### config.mk
export PLATFORM = ihp-sg13g2
export DESIGN_NAME = exec_stage_param
export DESIGN_NICKNAME = d
export VERILOG_FILES = /design/src/rtl/exec_stage_param.sv
export SDC_FILE = /design/constraint.sdc
export NUM_CORES = 2
export LEC_CHECK = 0
export BUFFER_PORTS_ARGS = -buffer_cell sg13g2_buf_2
export CAP_MARGIN = 5
export CORE_ASPECT_RATIO = 1.4
export CORE_MARGIN = 24
export CORE_UTILIZATION = 42
export CTS_CLUSTER_DIAMETER = 60
export DETAILED_ROUTE_END_ITERATION = 10
export GPL_TIMING_DRIVEN = 0
export SETUP_SLACK_MARGIN = 0.15
export SKIP_CTS_REPAIR_TIMING = 1
export SYNTH_ARGS = -nofsm -noshare
export SYNTH_HDL_FRONTEND = slang
export SYNTH_SLANG_ARGS = --single-unit
### constraint.sdc
create_clock -name clk -period 66.8 [get_ports clk]
set_input_delay 16.7 -clock clk [delete_from_list [all_inputs] [get_ports clk]]
set_output_delay 16.7 -clock clk [all_outputs]
set_load 0.03 [all_outputs]
### src/rtl/exec_stage_param.sv
// exec_stage_param -- decode/execute stage for 32-bit MIPS-style instructions.
//
// Accepts one instruction per upstream handshake and reads two operands from a
// 2**RADDR_W-entry register file. It executes one R-type or I-type ALU op,
// writes the result back and presents it downstream until it is acknowledged.
//
// Optional feature macro: OVERFLOW_TRAP_EN
//   defined   : signed overflow on add/sub/addi raises trap and suppresses writeback
//   undefined : trap is tied low and overflowing results are written back wrapped
//
// Ports
//   clk, reset          rising-edge clock, asynchronous active-high reset
//   DIR / ack_prev      upstream valid / one-cycle accept pulse
//   data_in[31:0]       instruction word
//   DOR / ack_from_next downstream valid / consume
//   data_out, dest_out  result value and destination register index
//   illegal, trap       result qualifiers, meaningful while DOR=1
//   dbg_raddr/dbg_rdata combinational register file peek (index 0 reads 0)
module exec_stage_param #(
  parameter int DATA_W  = 32,
  parameter int RADDR_W = 5
) (
  input  logic               clk,
  input  logic               reset,
  input  logic               DIR,
  output logic               ack_prev,
  input  logic [31:0]        data_in,
  output logic               DOR,
  input  logic               ack_from_next,
  output logic [DATA_W-1:0]  data_out,
  output logic [RADDR_W-1:0] dest_out,
  output logic               illegal,
  output logic               trap,
  input  logic [RADDR_W-1:0] dbg_raddr,
  output logic [DATA_W-1:0]  dbg_rdata
);

  localparam int DEPTH = 1 << RADDR_W;
  localparam int SH_W  = $clog2(DATA_W);
  localparam int M     = DATA_W - 1;

  localparam logic [2:0] S_IDLE  = 3'd0;
  localparam logic [2:0] S_FETCH = 3'd1;
  localparam logic [2:0] S_EXEC  = 3'd2;
  localparam logic [2:0] S_WB    = 3'd3;
  localparam logic [2:0] S_WAIT  = 3'd4;

  logic [2:0]        r_state;
  logic [31:0]       r_instr;
  logic [DATA_W-1:0] r_s, r_t, r_d;
  logic [4:0]        r_dest5;
  logic              r_ill, r_trp;
  logic [DATA_W-1:0] r_rf [DEPTH];

  // Instruction fields carry 5-bit indices; those beyond the configured depth
  // read as zero and are never written.
  function automatic logic in_range(input logic [4:0] f);
    return (32'(f) >> RADDR_W) == 32'd0;
  endfunction

  function automatic logic [RADDR_W-1:0] to_idx(input logic [4:0] f);
    return RADDR_W'(f);
  endfunction

  logic [5:0]        w_op, w_funct;
  logic [4:0]        w_rs, w_rt, w_rd, w_shamt;
  logic [15:0]       w_imm;
  logic [DATA_W-1:0] w_imm_sx, w_imm_zx, w_add, w_sub, w_addi;
  logic [DATA_W-1:0] w_d;
  logic [4:0]        w_dest5;
  logic              w_ill, w_trap, w_we;

  assign w_op     = r_instr[31:26];
  assign w_rs     = r_instr[25:21];
  assign w_rt     = r_instr[20:16];
  assign w_rd     = r_instr[15:11];
  assign w_shamt  = r_instr[10:6];
  assign w_funct  = r_instr[5:0];
  assign w_imm    = r_instr[15:0];
  assign w_imm_sx = {{(DATA_W-16){w_imm[15]}}, w_imm};
  assign w_imm_zx = {{(DATA_W-16){1'b0}}, w_imm};
  assign w_add    = r_s + r_t;
  assign w_sub    = r_s - r_t;
  assign w_addi   = r_s + w_imm_sx;

  always_comb begin
    w_d     = '0;
    w_ill   = 1'b0;
    w_dest5 = (w_op == 6'h00) ? w_rd : w_rt;
    if (w_op == 6'h00) begin
      case (w_funct)
        6'h00: w_d = r_t << w_shamt;
        6'h02: w_d = r_t >> w_shamt;
        6'h03: w_d = $signed(r_t) >>> w_shamt;
        6'h04: w_d = r_t << r_s[SH_W-1:0];
        6'h20, 6'h21: w_d = w_add;
        6'h22, 6'h23: w_d = w_sub;
        6'h24: w_d = r_s & r_t;
        6'h25: w_d = r_s | r_t;
        6'h26: w_d = r_s ^ r_t;
        6'h27: w_d = ~(r_s | r_t);
        6'h2A: w_d = DATA_W'($signed(r_s) < $signed(r_t));
        6'h2B: w_d = DATA_W'(r_s < r_t);
        default: w_ill = 1'b1;
      endcase
    end else begin
      case (w_op)
        6'h08, 6'h09: w_d = w_addi;
        6'h0A: w_d = DATA_W'($signed(r_s) < $signed(w_imm_sx));
        6'h0B: w_d = DATA_W'(r_s < w_imm_sx);
        6'h0C: w_d = r_s & w_imm_zx;
        6'h0D: w_d = r_s | w_imm_zx;
        6'h0E: w_d = r_s ^ w_imm_zx;
        // sign-extend {imm,16'h0}: extend imm, then move it up 16 bits
        6'h0F: w_d = w_imm_sx << 16;
        default: w_ill = 1'b1;
      endcase
    end
  end

`ifdef OVERFLOW_TRAP_EN
  // Signed overflow: operands agree in sign (add) or differ (sub) and the
  // result sign differs from the first operand.
  logic w_ovf;
  always_comb begin
    w_ovf = 1'b0;
    if (w_op == 6'h00 && w_funct == 6'h20)
      w_ovf = (r_s[M] == r_t[M]) && (w_add[M] != r_s[M]);
    else if (w_op == 6'h00 && w_funct == 6'h22)
      w_ovf = (r_s[M] != r_t[M]) && (w_sub[M] != r_s[M]);
    else if (w_op == 6'h08)
      w_ovf = (r_s[M] == w_imm_sx[M]) && (w_addi[M] != r_s[M]);
  end
  assign w_trap = w_ovf;
`else
  assign w_trap = 1'b0;
`endif

  assign w_we = (r_state == S_WB) && (r_dest5 != 5'd0) && in_range(r_dest5)
              && !r_ill && !r_trp;

  always_ff @(posedge clk or posedge reset) begin
    if (reset) begin
      r_state  <= S_IDLE;
      r_instr  <= '0;
      r_s      <= '0;
      r_t      <= '0;
      r_d      <= '0;
      r_dest5  <= '0;
      r_ill    <= 1'b0;
      r_trp    <= 1'b0;
      ack_prev <= 1'b0;
      DOR      <= 1'b0;
      data_out <= '0;
      dest_out <= '0;
      illegal  <= 1'b0;
      trap     <= 1'b0;
    end else begin
      case (r_state)
        S_IDLE: if (DIR) begin
          r_instr  <= data_in;
          ack_prev <= 1'b1;
          r_state  <= S_FETCH;
        end
        S_FETCH: begin
          ack_prev <= 1'b0;
          r_s      <= in_range(w_rs) ? r_rf[to_idx(w_rs)] : '0;
          r_t      <= in_range(w_rt) ? r_rf[to_idx(w_rt)] : '0;
          r_state  <= S_EXEC;
        end
        S_EXEC: begin
          r_d     <= w_d;
          r_dest5 <= w_dest5;
          r_ill   <= w_ill;
          r_trp   <= w_trap;
          r_state <= S_WB;
        end
        S_WB: begin
          data_out <= r_d;
          dest_out <= to_idx(r_dest5);
          illegal  <= r_ill;
          trap     <= r_trp;
          DOR      <= 1'b1;
          r_state  <= S_WAIT;
        end
        S_WAIT: if (ack_from_next) begin
          DOR     <= 1'b0;
          r_state <= S_IDLE;
        end
        default: r_state <= S_IDLE;
      endcase
    end
  end

  // Entry 0 is never written, so it stays at its reset value of zero.
  always_ff @(posedge clk or posedge reset) begin
    if (reset) begin
      for (int i = 0; i < DEPTH; i++) r_rf[i] <= '0;
    end else if (w_we) begin
      r_rf[to_idx(r_dest5)] <= r_d;
    end
  end

  assign dbg_rdata = (dbg_raddr == '0) ? '0 : r_rf[dbg_raddr];

endmodule
==> run summary <==
Placed Cells incl. Taps - 8397
Hold Path Class - reg2reg
DP HPWL - 488300 µm
total track usage - 0.1757
Detailed Routing Iterations Pass 1 - 6
Setup CP Type - in2out
routability cong. - 0.6383
iteration-0 DRC count of the detailed router - 10890
clock buffer depth - 4
Slew Limit Fails - 0
post-synth net total - 7489
CP endpoint - dbg_rdata[29]
Critical path origin - dbg_raddr[0]
ANT nets after route - 0
Hold Violations, Final - 0
Die ar. - 0.4155 mm²
CP peak stage delay - 660 ps
CTS tree - built
setup violators final - 0
drt drc - 0
register area share after synthesis - 0.3839
crit-path cells - buf_1 -> buf_1 -> buf_1 -> buf_1 -> buf_1 -> mux4_1 -> mux4_1 -> mux2_1 -> buf_2
Synth cell types - 39
Tapcells - 0
row cnt - 185
CP Depth - 9
critical path data required time - 50100 ps
Pwr Total - 3787 µW
total congestion overflow - 0
Max Freq - 0.02724 GHz
Vias - 74820
largest net degree at the start of global routing - 17
largest fanout on the critical path - 8
Num CTS Buffers - 204
H-tree depth - 5
Reg2Reg Depth - 10
pins over their fanout limit - 2
mapped cell area - 0.1492 mm²
share of cells above drive strength 1 - 0.05467
core area - 0.3521 mm²
Finished Core Util - 0.4717
Routed wire per std cell - 67.88 µm
flop2flop setup slack - 61840 ps
clock latency on the worst-skew pair - 460 ps
cell count of the worst hold path - 2
Worst VDD drop - 0.6966 mV
Syn Inst Count - 7448
RSZ-0062 raised after global routing - false
CP endpoint kind - primary output
PD cells - 22.80 mW/mm²
global-route wire length before repair - 754700 µm
WP data arrival - 20000 ps
synth-to-layout area growth - 11.35%
Chip Width - 551.7 µm
min Tclk post-route - 36700 ps
period utilisation layout - 0.5495
Max-cap violations - 0
outcome - finished with violations
Crit path buffers/inverters - 6
io pins - 114
Worst Tran Pin Value - 932.8 ps
top cells by count, synth - buf_1 (1773), mux2_1 (1333), dfrbpq_1 (1169), mux4_1 (861), o21ai_1 (411)
non-filler cells in the finished layout - 8634
#FFs+latches synth - 1169
total wire length - 586100 µm
Leak - 12.72 µW
final-stage net count - 8645
Startpoint Class - input port
accumulated negative setup slack - 0 ps
slew margin rel. - 0.6280
Reg-to-Reg End - r_t[0]
Critical-path top delay cell - buf_1
post-synth top area cell - dfrbpq_1
largest cells by area after synthesis - dfrbpq_1 (38%), mux4_1 (22%), mux2_1 (16%)
vias in the first global route - 67850
failing checks - max-fanout violations
Mean Syn Cell Area - 20.03 µm²
starting density of the core - 0.4236
RR Startpoint - r_instr[17]
synth warn - 1
Die Span Y - 753.1 µm
Clk pin slew, worst setup/hold paths - 20 ps
top_reg_cell synth - dfrbpq_1
initial antenna violation count - 7
Clock Skews - 23.15 ps
CP delay by family, top - buffers and inverters
root buffer cell - buf_16
Sink Count - 1169
Top cell by count, worst path - buf_1
vias per cell - 8.666
share of the synthesized area in the top cell type - 0.3839
I/O Buffers - 107
top-count cell post-synth - buf_1
## registers in the layout, indices dropped and copies added, names as in the netlist, 3 cells and up
| name | count |
|---|---|
| r_d | 32 |
| r_state | 3 |
| dest_out | 5 |
| r_instr | 32 |
| r_dest5 | 5 |
| r_s | 32 |
| r_t | 32 |
| data_out | 32 |
| r_rf | 992 |
## worst min-delay path by stage
stage	start	to	slack [ps]
after global routing	data_out[25]	data_out[25]	300
after global placement	data_out[26]	data_out[26]	270
after CTS	data_out[19]	data_out[19]	280
after floorplan	r_dest5[2]	r_dest5[2]	310
after detailed placement	data_out[19]	data_out[19]	280
final	data_out[20]	data_out[20]	280
## power breakdown
group | switching (µW) | internal (µW) | total (µW)
Combinational | 1100 | 812 | 1910
Sequential | 19.8 | 1130 | 1150
Clock | 243 | 467 | 721
Total | 1360 | 2410 | 3790
## cell families (layout without fill, tap and decap cells)
family,count (synthesis),count (layout),synth area share
other,1,2,0.00004866
buffers and inverters,2040,3225,0.1021
XOR/XNOR,137,137,0.01333
flip-flops,1169,1169,0.3839
AO/OA/AOI/OAI,931,931,0.06362
AND/OR/NAND/NOR,976,976,0.05486
multiplexers,2194,2194,0.3821
## cells in the final DEF (no fill, tap or decap), types with 6 or more instances in the layout
cell type	n
a221oi_1	110
nand4_1	16
and2_1	42
nor4_1	11
inv_2	10
buf_16	212
and3_1	6
a21o_1	52
nor2_1	204
o21ai_1	411
nand2_1	313
dfrbpq_1	1169
nor2b_1	62
a22oi_1	126
buf_4	42
nor3_1	98
nand2b_1	87
buf_8	21
or3_1	10
xor2_1	63
buf_2	162
nand3_1	74
xnor2_1	74
buf_1	2616
mux2_1	1333
or2_1	21
mux4_1	861
nor3_2	6
nand3b_1	11
a21oi_1	226
inv_1	157
## metal layers
| layer | global-route usage | wire (µm) | vias up |
|---|---|---|---|
| Metal1 | - | - | 30560 |
| Metal2 | 0.3860 | 231300 | 36390 |
| Metal3 | 0.2236 | 207200 | 7160 |
| Metal4 | 0.1163 | 140600 | 718 |
| Metal5 | 0.003041 | 6996 | - |
## cell type report
| cell class | instances | area, µm² |
|---|---|---|
| Antenna cell | 1 | 5.443 |
| Buffer | 1887 | 14400 |
| Clock buffer | 216 | 9689 |
| Clock inverter | 19 | 148.8 |
| Fill cell | 19470 | 186000 |
| Inverter | 153 | 832.8 |
| Multi-Input combinational cell | 4238 | 76660 |
| Sequential cell | 1169 | 57270 |
| Tie cell | 1 | 7.258 |
| Timing Repair Buffer | 950 | 7089 |
## worst register-to-register path, stage delays in order (launching register included)
cell and delay, ps:
dfrbpq_1 170, buf_1 520, buf_1 480, buf_1 590
buf_1 470, buf_1 580, buf_1 400, buf_1 730
mux4_1 470, o21ai_1 250, o21ai_1 150
## metrics by stage
| step | area, µm² | worst slack [ps] | hold WS [ps] |
|---|---|---|---|
| finish | 166100 | 30100 | 279.2 |
| global route | 166100 | 30150 | 296.7 |
| CTS | 166100 | 30210 | 283.8 |
| detailed placement | 156200 | 30220 | 276.0 |
| global placement | 150100 | 22320 | 274.1 |
| floorplan | 149200 | 30330 | 305.7 |
No activity file was read; power rests on OpenSTA's default activity.
